### src/rtl/lcd_hd44780_responder.sv
// rtl/lcd_hd44780_responder.sv - HD44780 8-bit bus responder with 2x16 DDRAM shadow and busy emulation
module lcd_hd44780_responder #(
    parameter int BUSY_SHORT = 2,
    parameter int BUSY_LONG  = 80
) (
    input  logic         clk,
    input  logic         rst,
    input  logic         lcd_e,
    input  logic         lcd_rs,
    input  logic         lcd_rw,
    input  logic [7:0]   lcd_data,
    output logic [7:0]   rd_data,
    output logic [127:0] line1_text,
    output logic [127:0] line2_text,
    output logic [6:0]   cursor_addr,
    output logic         display_on,
    output logic         busy,
    output logic         protocol_err
);

    localparam int             CW    = 16;
    localparam logic [127:0]   BLANK = {16{8'h20}};
    localparam logic [CW-1:0]  N_SHORT = CW'(BUSY_SHORT);
    localparam logic [CW-1:0]  N_LONG  = CW'(BUSY_LONG);

    logic           e_q;
    logic           rs_s_q, rs_s_d;
    logic           rw_s_q, rw_s_d;
    logic [7:0]     data_s_q, data_s_d;
    logic [127:0]   line1_q, line1_d;
    logic [127:0]   line2_q, line2_d;
    logic [6:0]     ac_q, ac_d;
    logic           inc_q, inc_d;
    logic           disp_q, disp_d;
    logic           cgram_q, cgram_d;
    logic           perr_q, perr_d;
    logic [CW-1:0]  busy_cnt_q, busy_cnt_d;
    logic [7:0]     rd_data_q, rd_data_d;

    logic           e_fall;
    logic           e_rise;
    logic           busy_now;
    logic           ac_visible;
    logic [6:0]     bit_idx;
    logic [7:0]     char_at_ac;

    // Two-line address counter step: each line is 40 cells, wrapping line 1 -> line 2 -> line 1.
    // Addresses parked past the end of a line jump to the start of the other line.
    function automatic logic [6:0] ac_step(input logic [6:0] ac, input logic up);
        logic [6:0] nxt;
        if (up) begin
            if (!ac[6] && ac >= 7'h27) begin
                nxt = 7'h40;
            end else if (ac[6] && ac[5:0] >= 6'h27) begin
                nxt = 7'h00;
            end else begin
                nxt = ac + 7'd1;
            end
        end else begin
            if (ac == 7'h00) begin
                nxt = 7'h67;
            end else if (ac == 7'h40) begin
                nxt = 7'h27;
            end else begin
                nxt = ac - 7'd1;
            end
        end
        return nxt;
    endfunction

    assign e_fall     = e_q & ~lcd_e;
    assign e_rise     = ~e_q & lcd_e;
    assign busy_now   = (busy_cnt_q != '0);
    assign ac_visible = (ac_q[5:4] == 2'b00);
    // Column 0 lives in the top byte, so the bit offset is (15 - col) * 8.
    assign bit_idx    = {~ac_q[3:0], 3'b000};
    assign char_at_ac = !ac_visible ? 8'h20 :
                        (ac_q[6] ? line2_q[bit_idx +: 8] : line1_q[bit_idx +: 8]);

    // Transfer decode, DDRAM update, address stepping and busy countdown.
    always_comb begin
        rs_s_d     = rs_s_q;
        rw_s_d     = rw_s_q;
        data_s_d   = data_s_q;
        line1_d    = line1_q;
        line2_d    = line2_q;
        ac_d       = ac_q;
        inc_d      = inc_q;
        disp_d     = disp_q;
        cgram_d    = cgram_q;
        perr_d     = perr_q;
        rd_data_d  = rd_data_q;
        busy_cnt_d = busy_now ? (busy_cnt_q - CW'(1)) : '0;

        // Bus fields are captured while enable is high; the fall uses the last high-cycle values.
        if (lcd_e) begin
            rs_s_d   = lcd_rs;
            rw_s_d   = lcd_rw;
            data_s_d = lcd_data;
        end

        // Read data is presented on the rising edge so it is stable while enable is high.
        if (e_rise && lcd_rw) begin
            rd_data_d = lcd_rs ? char_at_ac : {busy_now, ac_q};
        end

        if (e_fall) begin
            if (busy_now) begin
                perr_d = 1'b1;
            end
            unique case ({rs_s_q, rw_s_q})
                2'b00: begin
                    casez (data_s_q)
                        8'b1???_????: begin
                            ac_d       = data_s_q[6:0];
                            cgram_d    = 1'b0;
                            busy_cnt_d = N_SHORT;
                        end
                        8'b01??_????: begin
                            cgram_d    = 1'b1;
                            busy_cnt_d = N_SHORT;
                        end
                        8'b001?_????: begin
                            busy_cnt_d = N_SHORT;
                        end
                        8'b0001_????: begin
                            if (!data_s_q[3]) begin
                                ac_d = ac_step(ac_q, data_s_q[2]);
                            end
                            busy_cnt_d = N_SHORT;
                        end
                        8'b0000_1???: begin
                            disp_d     = data_s_q[2];
                            busy_cnt_d = N_SHORT;
                        end
                        8'b0000_01??: begin
                            inc_d      = data_s_q[1];
                            busy_cnt_d = N_SHORT;
                        end
                        8'b0000_001?: begin
                            ac_d       = 7'h00;
                            busy_cnt_d = N_LONG;
                        end
                        8'b0000_0001: begin
                            line1_d    = BLANK;
                            line2_d    = BLANK;
                            ac_d       = 7'h00;
                            inc_d      = 1'b1;
                            busy_cnt_d = N_LONG;
                        end
                        default: begin
                            // 0x00 is a no-op and does not touch the busy counter.
                        end
                    endcase
                end
                2'b10: begin
                    if (!cgram_q && ac_visible) begin
                        if (ac_q[6]) begin
                            line2_d[bit_idx +: 8] = data_s_q;
                        end else begin
                            line1_d[bit_idx +: 8] = data_s_q;
                        end
                    end
                    ac_d       = ac_step(ac_q, inc_q);
                    busy_cnt_d = N_SHORT;
                end
                2'b11: begin
                    ac_d = ac_step(ac_q, inc_q);
                end
                default: begin
                    // Status read has no side effect at the fall.
                end
            endcase
        end
    end

    // State registers with synchronous reset; a fall during reset is discarded.
    always_ff @(posedge clk) begin
        if (rst) begin
            e_q        <= 1'b0;
            rs_s_q     <= 1'b0;
            rw_s_q     <= 1'b0;
            data_s_q   <= 8'h00;
            line1_q    <= BLANK;
            line2_q    <= BLANK;
            ac_q       <= 7'h00;
            inc_q      <= 1'b1;
            disp_q     <= 1'b0;
            cgram_q    <= 1'b0;
            perr_q     <= 1'b0;
            busy_cnt_q <= '0;
            rd_data_q  <= 8'h00;
        end else begin
            e_q        <= lcd_e;
            rs_s_q     <= rs_s_d;
            rw_s_q     <= rw_s_d;
            data_s_q   <= data_s_d;
            line1_q    <= line1_d;
            line2_q    <= line2_d;
            ac_q       <= ac_d;
            inc_q      <= inc_d;
            disp_q     <= disp_d;
            cgram_q    <= cgram_d;
            perr_q     <= perr_d;
            busy_cnt_q <= busy_cnt_d;
            rd_data_q  <= rd_data_d;
        end
    end

    assign rd_data      = rd_data_q;
    assign line1_text   = line1_q;
    assign line2_text   = line2_q;
    assign cursor_addr  = ac_q;
    assign display_on   = disp_q;
    assign busy         = busy_now;
    assign protocol_err = perr_q;

endmodule
### config.mk
export PLATFORM = asap7
export DESIGN_NAME = lcd_hd44780_responder
export DESIGN_NICKNAME = d
export VERILOG_FILES = /design/src/rtl/lcd_hd44780_responder.sv
export SDC_FILE = /design/constraint.sdc
export NUM_CORES = 1
export LEC_CHECK = 0
export BUFFER_PORTS_ARGS = -buffer_cell BUFx2_ASAP7_75t_R
export CAP_MARGIN = 20
export CORE_ASPECT_RATIO = 1.4
export CORE_MARGIN = 0.75
export CORE_UTILIZATION = 58
export CORNER = TC
export DETAILED_ROUTE_END_ITERATION = 10
export PLACE_DENSITY_LB_ADDON = 0.2
export SYNTH_ARGS = -nofsm -noshare
export SYNTH_HDL_FRONTEND = slang
export SYNTH_SLANG_ARGS = --single-unit
### constraint.sdc
# times in ps, capacitances in fF
create_clock -name clk -period 410 [get_ports clk]
set_clock_uncertainty 15 [all_clocks]
set_input_delay 61.5 -clock clk [delete_from_list [all_inputs] [get_ports clk]]
set_output_delay 61.5 -clock clk [all_outputs]
set_load 3 [all_outputs]
==> results.md, run 1 <==
| Item | Reported |
| --- | --- |
| Run status | completed |
| Hold Crit Endpoint | rw_s_q$_SDFFE_PP0P_ |
| IR drop worst, VDD | 3.090 mV |
| Layout area overhead | 11.20% |
| Cell internal pwr | 1.394 mW |
| Insertion delay of the later-clocked pin in the worst-skew pair | 90 ps |
| Die width | 18.39 um |
| Switching power share of the total | 25.89% |
| Number of core rows | 87 |
| Count of vias placed by the detailed router | 19420 |
| Cell at the slowest stage of the critical path | DFFHQNx1_ASAP7_75t_R |
| Cell count after placement | 2210 |
| Count of mapped cells out of synthesis | 1869 |
| Timing-limited maximum frequency | 2.509 GHz |
| Final critical-path share of the clock period | 97.21% |
| Classification of the worst setup path | flop to primary output |
| Sum of net half-perimeters after detailed placement | 5452 um |
| Post-route non-filler standard cell count | 2258 |
| Number of hold violations in the final report | 0 |
| Synth top area cells | DFFHQNx1_ASAP7_75t_R, OAI22x1_ASAP7_75t_R, INVx1_ASAP7_75t_R |
| Highest fanout seen on the critical path | 4 |
| Yosys warning total | 1 |
| Die area | 462.5 sq um |
| Top cell type by total area after synthesis | DFFHQNx1_ASAP7_75t_R |
| TritonCTS clock tree | built |
| # DRC | 0 |
| Register-to-register setup slack | 21 ps |
| DIE HEIGHT | 25.15 um |
| Area share of the leading cell type in the synthesized netlist | 38.01% |
| Layout Nets | 2087 |
| RePlAce Congestion | 0.6643 |
| Sequential fraction of design power | 48.7% |
| Synthesized netlist net count | 1882 |
| Net Switching | 0.4870 mW |
| Largest stage delay, worst path | 56 ps |
| Source of the worst register-to-register timing path | cursor_addr[0]$_SDFFE_PP0P_ |
| Port Buf Inserts | 286 |
| Max Slew Vio Count | 0 |
| Num Clock Sinks | 302 |
| Buffers and inverters on the worst path | 2 |
| Register bit count reported by yosys | 302 |
| Power per cell area | 7303 nW/um^2 |
| Via density per instance | 8.601 |
| Final setup vio count | 0 |
| Reported max-cap violation count | 0 |
| Maximum number of pins on one net before global-route repair | 121 |
| Actual slew at the worst max-slew pin | 290.0 ps |
| Hold crit path type | input pin to flop |
| Final period demand of the worst path | 398.6 ps |
| Distinct cell type count after synthesis | 37 |
| Antenna Violating Nets Remaining | 0 |
| Starting DRT DRC Count | 502 |
| Cell breakdown of the critical path | AND4x2 -> AND4x2 -> AND4x2 -> AND2x2 -> INVx1 -> BUFx2 |
| Overflow left after global routing | 0 |
| First drt pass iteration count | 6 |
| Share of final-layout standard cells stronger than drive strength 1 | 37.81% |
| Destination of the worst register-to-register timing path | rd_data[1]$_SDFFE_PP0P_ |
| Number of antenna diodes | 0 |
| Combinational fraction of design power | 15.4% |
| Global routing usage summed across all routing layers | 17.97% |
| RSZ-0062 raised after global routing | false |
| Ports placed on the boundary | 287 |
| Static Leakage | 263.8 nW |
| Most common library cell in the layout ignoring fill and taps | INVx1_ASAP7_75t_R |
| Number of clock buffers inserted by TritonCTS | 17 |
| Worst-case headroom to the max-slew limit | 9.361% |
| Cell family with most CP delay | simple AND/OR/NAND/NOR gates |
| Cell area after placement | 248.6 sq um |
| Via count of the first global-routing pass | 16720 |
| Drt wl/cell | 3.161 um |
| Cell chosen for the clock root | BUFx8_ASAP7_75t_R |
| Area of the core | 395.8 sq um |
| Kind of start point of the critical path | flop |
| Pre-CTS setup slack | 48.69 ps |
| Syn_area_per_cell | 0.1240 sq um |
| Post-layout worst setup margin | 11.45 ps |
| Routed wire length | 7138 um |
| CTS H-tree lvls | 1 |
| R2r worst-path depth | 7 |
| Clock share of power | 35.9% |
| Required @ worst endpoint | 334 ps |
| Initial core utilization | 58.54% |
| Data arrival time of the critical path | 322 ps |
| Share of synthesized area occupied by flip-flops and latches | 38.01% |
| Commonest cells after routing, fill and taps aside | INVx1_ASAP7_75t_R, DFFHQNx1_ASAP7_75t_R, BUFx2_ASAP7_75t_R, OAI22x1_ASAP7_75t_R, NAND2x1_ASAP7_75t_R |
| Type of element capturing the critical path | primary output |
| Mapped cell area | 231.7 sq um |
| Finished Core Util | 65.09% |
| Most prevalent standard cell on the critical path | AND4x2_ASAP7_75t_R |
| Post-Layout Inst Area | 257.6 sq um |
| Cell depth of the worst min-delay path | 3 |
| Clock input transition at the sequential cells of the worst setup and hold paths | 17 ps |
| Total Neg Setup Slack | 0 ps |
| Start point of the worst min-delay path | lcd_rw |
| Buffer depth of the longest clock path | 3 |
| First-pass GRT wire length | 10250 um |
per-stage QoR:
| stage | hold slack (ps) | total power, mW |
|---|---|---|
| 3_3_place_gp | 37.27 | 1.209 |
| 5_1_grt | 0.4691 | 1.905 |
| 6_report | 4.006 | 1.881 |
| 4_1_cts | 1.671 | 1.872 |
| 2_1_floorplan | 35.50 | 1.183 |
| 3_5_place_dp | 37.50 | 1.212 |
timing repair:
| action | CTS | global route |
|---|---|---|
| resized for setup | 3 | 0 |
| pin swaps | 1 | 1 |
| hold buffers | 9 | 0 |
| endpoints found under the setup margin | 1 | 1 |
| setup buffers | 9 | 1 |
| endpoints found under the hold margin | 11 | 0 |
worst reg2reg max path: cells and delay by family (launching register included):
| family | cells | stage delay, ps |
|---|---|---|
| flops | 1 | 87 |
| compound gates | 4 | 188 |
| buf+inv | 2 | 50 |
| simple gates | 1 | 44 |
how the worst max path moves through the flow:
stage	startpoint	slack, ps	cells past startpoint	endpoint
finish	busy_cnt_q[2]$_SDFF_PP0_	11	6	busy
global placement	data_s_q[6]$_SDFFE_PP0P_	52	7	line2_text[64]$_SDFFE_PP0P_
floorplan	lcd_e	69	9	line1_text[79]$_SDFFE_PP0P_
global route	busy_cnt_q[7]$_SDFF_PP0_	1	6	busy
CTS	busy_cnt_q[7]$_SDFF_PP0_	7	6	busy
detailed placement	data_s_q[5]$_SDFFE_PP0P_	49	7	line2_text[80]$_SDFFE_PP0P_
synthesized netlist by cell type (all sizes together):
library cell / n
AND2: 32
AND3: 31
AND4: 16
AND5: 1
AO21: 68
AO221: 17
AO31: 1
AO32: 20
AOI21: 10
AOI211: 1
AOI221: 1
BUF: 172
DFFHQN: 302
INV: 345
NAND2: 156
NAND3: 2
NOR2: 48
NOR3: 1
OA21: 134
OA211: 125
OA22: 1
OA33: 38
OAI21: 19
OAI22: 162
OR2: 41
OR3: 93
OR4: 20
OR5: 1
XNOR2: 10
XOR2: 1
power groups by stage:
stage          Sequential, mW  Clock (mW)  Combinational, mW
4_1_cts                 0.918       0.671              0.283
6_report                0.916       0.675              0.290
2_1_floorplan           0.949           0              0.235
5_1_grt                 0.916       0.691              0.298
3_5_place_dp            0.952           0              0.259
3_3_place_gp            0.952           0              0.257
routing by layer:
metal / up-vias / routed length, um / global-route usage [%]
M6: 0 / 3 / 0
M1: 6789 / - / -
M5: 6 / 328 / 5.330
M4: 307 / 1032 / 5.062
M3: 1915 / 3518 / 37.64
M2: 10400 / 2255 / 39.28
M7: - / 0 / 0
registers in the layout, summed over array words and instances (netlist names):
signal        cells
e_q               1
data_s_q          8
rs_s_q            1
inc_q             1
busy_cnt_q       16
rd_data           8
line2_text      128
protocol_err      1
cgram_q           1
display_on        1
cursor_addr       7
rw_s_q            1
line1_text      128
cell type report:
| class | count | area (sq um) |
|---|---|---|
| clock buffers | 28 | 7.071 |
| clock inverters | 1 | 0.4082 |
| fillers | 2192 | 138.1 |
| inverters | 345 | 15.25 |
| multi-input cells | 1050 | 113.9 |
| flip-flops and latches | 302 | 88.11 |
| well taps | 174 | 5.074 |
| repair buffers | 358 | 27.85 |
cells by family after synthesis:
logic type	after synthesis	synth area share, %
AOI/OAI and AO/OA	597	31.21
and+or+nand+nor	442	17.14
xor gates and xnor gates	11	0.7678
buffers and inverters	517	12.86
DFF	302	38.01
Power figures use the tool's default switching activity.
==> inputs of run 2 (changes only) <==
--- a/config.mk
+++ b/config.mk
@@ -11,6 +11,7 @@
 export CORE_MARGIN = 0.75
 export CORE_UTILIZATION = 58
 export CORNER = TC
+export CTS_CLUSTER_DIAMETER = 20
 export DETAILED_ROUTE_END_ITERATION = 10
 export PLACE_DENSITY_LB_ADDON = 0.2
 export SYNTH_ARGS = -nofsm -noshare
==> constraint.sdc (replaced) <==
# times in ps, capacitances in fF
create_clock -name clk -period 430 [get_ports clk]
set_clock_uncertainty 15 [all_clocks]
set_input_delay 64.5 -clock clk [delete_from_list [all_inputs] [get_ports clk]]
set_output_delay 64.5 -clock clk [all_outputs]
set_load 3 [all_outputs]
==> results.md, run 2 (synthesis results as in run 1) <==
| Item | Reported | Change |
| --- | --- | --- |
| DIE HEIGHT | 25.15 um | unchanged |
| Cell chosen for the clock root | BUFx8_ASAP7_75t_R |  |
| Kind of start point of the critical path | flop |  |
| Number of core rows | 87 | unchanged |
| Reported max-cap violation count | 0 | unchanged |
| Destination of the worst register-to-register timing path | rd_data[4]$_SDFFE_PP0P_ |  |
| RSZ-0062 raised after global routing | false |  |
| First drt pass iteration count | 4 | -2 |
| Register-to-register setup slack | 42 ps | +20 ps |
| Post-layout worst setup margin | 14.19 ps | +2.737 ps |
| Post-route non-filler standard cell count | 2252 | -0.27% |
| Total Neg Setup Slack | 0 ps | unchanged |
| Hold crit path type | input pin to flop |  |
| Data arrival time of the critical path | 336 ps | +14 ps |
| Critical path depth in cells | 6 | unchanged |
| Final setup vio count | 0 | unchanged |
| Number of clock buffers inserted by TritonCTS | 17 | unchanged |
| Most prevalent standard cell on the critical path | AND4x2_ASAP7_75t_R |  |
| Num Clock Sinks | 302 | unchanged |
| Highest fanout seen on the critical path | 5 | +1 |
| Routed length on M2 | 2205 um | -2.2% |
| Ports placed on the boundary | 287 | unchanged |
| Via count of the first global-routing pass | 16780 | +0.34% |
| Count of vias placed by the detailed router | 19420 | -0.015% |
| Highest routing layer actually used | M7 |  |
| TritonCTS clock tree | built |  |
| Most common library cell in the layout ignoring fill and taps | INVx1_ASAP7_75t_R |  |
| Layout area overhead | 10.60% |  |
| Initial core utilization | 58.54% | unchanged |
| IR drop worst, VDD | 3.242 mV | +4.9% |
| Port Buf Inserts | 286 | unchanged |
| Global routing usage summed across all routing layers | 18.06% | +0.095 points |
| Clock input transition at the sequential cells of the worst setup and hold paths | 17 ps | about the same |
| Final period demand of the worst path | 415.8 ps |  |
| Run status | completed |  |
| Worst-case headroom to the max-slew limit | 24.09% | +15 points |
| # DRC | 0 | unchanged |
| Cell area after placement | 248.0 sq um | -0.23% |
| CTS H-tree lvls | 1 | unchanged |
| Actual slew at the worst max-slew pin | 242.9 ps | -47.14 ps |
| Post-Layout Inst Area | 256.2 sq um | -0.53% |
| Share of final-layout standard cells stronger than drive strength 1 | 37.63% | -0.18 points |
| Insertion delay of the later-clocked pin in the worst-skew pair | 92 ps | +2 ps |
| Layout Nets | 2080 | -0.34% |
| First-pass GRT wire length | 10280 um | +0.26% |
| Number of hold violations in the final report | 0 | unchanged |
| Timing-limited maximum frequency | 2.405 GHz |  |
| Drt wl/cell | 3.196 um | +1.1% |
| Routed wire length | 7198 um | +0.84% |
| Total length of routed M4 wires | 1096 um | +6.2% |
| Power per cell area | 6892 nW/um^2 | -5.6% |
| Max Slew Vio Count | 0 | unchanged |
| R2r worst-path depth | 7 | unchanged |
| Cell breakdown of the critical path | AND4x2 -> AND4x2 -> AND4x2 -> AND2x2 -> INVx1 -> BUFx2 |  |
| Cell count after placement | 2206 | -0.18% |
| Maximum number of pins on one net before global-route repair | 138 | +14% |
| Classification of the worst setup path | flop to primary output |  |
| Post-layout power | 1.766 mW | -6.1% |
| Antenna Violating Nets Remaining | 0 | unchanged |
| Starting DRT DRC Count | 642 | +28% |
| Cell family with most CP delay | simple AND/OR/NAND/NOR gates |  |
| Endpoint of the worst setup timing path | busy |  |
| Largest stage delay, worst path | 58 ps | about the same |
| Static Leakage | 261.3 nW | -0.93% |
| Pre-CTS setup slack | 62.99 ps | +14.29 ps |
| Overflow left after global routing | 0 | unchanged |
| Source of the worst register-to-register timing path | cursor_addr[1]$_SDFFE_PP0P_ |  |
| Die width | 18.39 um | unchanged |
| Buffer depth of the longest clock path | 3 | unchanged |
| Type of element capturing the critical path | primary output |  |
| Cell at the slowest stage of the critical path | DFFHQNx1_ASAP7_75t_R |  |
| Area of the core | 395.8 sq um | unchanged |
| Via density per instance | 8.623 | +0.25% |
| Startpoint of the most critical setup path | busy_cnt_q[3]$_SDFF_PP0_ |  |
| RePlAce Congestion | 0.6720 | +1.2% |
| Required @ worst endpoint | 351 ps | +17 ps |
| Wire length on M3 | 3524 um | +0.17% |
| Die area | 462.5 sq um | unchanged |
| Sum of net half-perimeters after detailed placement | 5465 um | +0.25% |
| Commonest cells after routing, fill and taps aside | INVx1_ASAP7_75t_R, DFFHQNx1_ASAP7_75t_R, BUFx2_ASAP7_75t_R, OAI22x1_ASAP7_75t_R, NAND2x1_ASAP7_75t_R |  |
| Buffers and inverters on the worst path | 2 | unchanged |
| Number of antenna diodes | 0 | unchanged |
| Final critical-path share of the clock period | 96.70% |  |
-- run 2: worst reg2reg max path: cells and delay by family (launching register included) --
kind                   cells  stage delay, ps
AO/OA/AOI/OAI              4             169
flip-flops                 1              84
buffers and inverters      2              68
AND/OR/NAND/NOR            1              46
-- run 2: timing repair --
action	in CTS	in global routing
setup endpoints to repair	1	1
endpoints found under the hold margin	10	0
hold buffers	9	0
pin swaps	1	0
resized for setup	3	0
setup buffers	4	3
-- run 2: routing by layer --
layer,global-route usage (%),vias up
M1,-,6776
M2,38.55,10390
M3,37.98,1958
M4,5.602,289
M5,5.470,8
M6,0.1654,2
M7,0.1079,-
-- run 2: how the worst min path moves through the flow --
stage | start | endpoint | slack (ps) | depth (start not counted)
after global routing | lcd_rw | rw_s_q$_SDFFE_PP0P_ | 2 | 3
final | lcd_rw | rw_s_q$_SDFFE_PP0P_ | 4 | 3
after detailed placement | line1_text[123]$_SDFFE_PP0P_ | line1_text[123]$_SDFFE_PP0P_ | 38 | 1
after floorplan | line2_text[100]$_SDFFE_PP0P_ | line2_text[100]$_SDFFE_PP0P_ | 36 | 1
after global placement | line2_text[44]$_SDFFE_PP0P_ | line2_text[44]$_SDFFE_PP0P_ | 37 | 1
after CTS | lcd_rw | rw_s_q$_SDFFE_PP0P_ | 2 | 3
-- run 2: final cells by class --
class | instances | area [sq um]
inverter | 345 | 15.25
multi-input combinational | 1050 | 113.9
fill | 2223 | 139.5
clock buffer | 27 | 6.590
timing repair buffer | 351 | 27.00
tap | 174 | 5.074
sequential | 302 | 88.11
clock inverter | 3 | 0.3645
-- run 2: through the flow --
step           hold slack [ps]  util (%)
4_1_cts                  2.225     64.68
2_1_floorplan            35.50         -
5_1_grt                  1.582     64.75
3_3_place_gp             37.18     62.66
3_5_place_dp             37.61     62.66
6_report                 4.289     64.75
-- run 2: power by group --
group	switching, mW	internal [mW]
registers	0.0132	0.861
logic	0.152	0.117
clock network	0.299	0.323
total	0.465	1.30
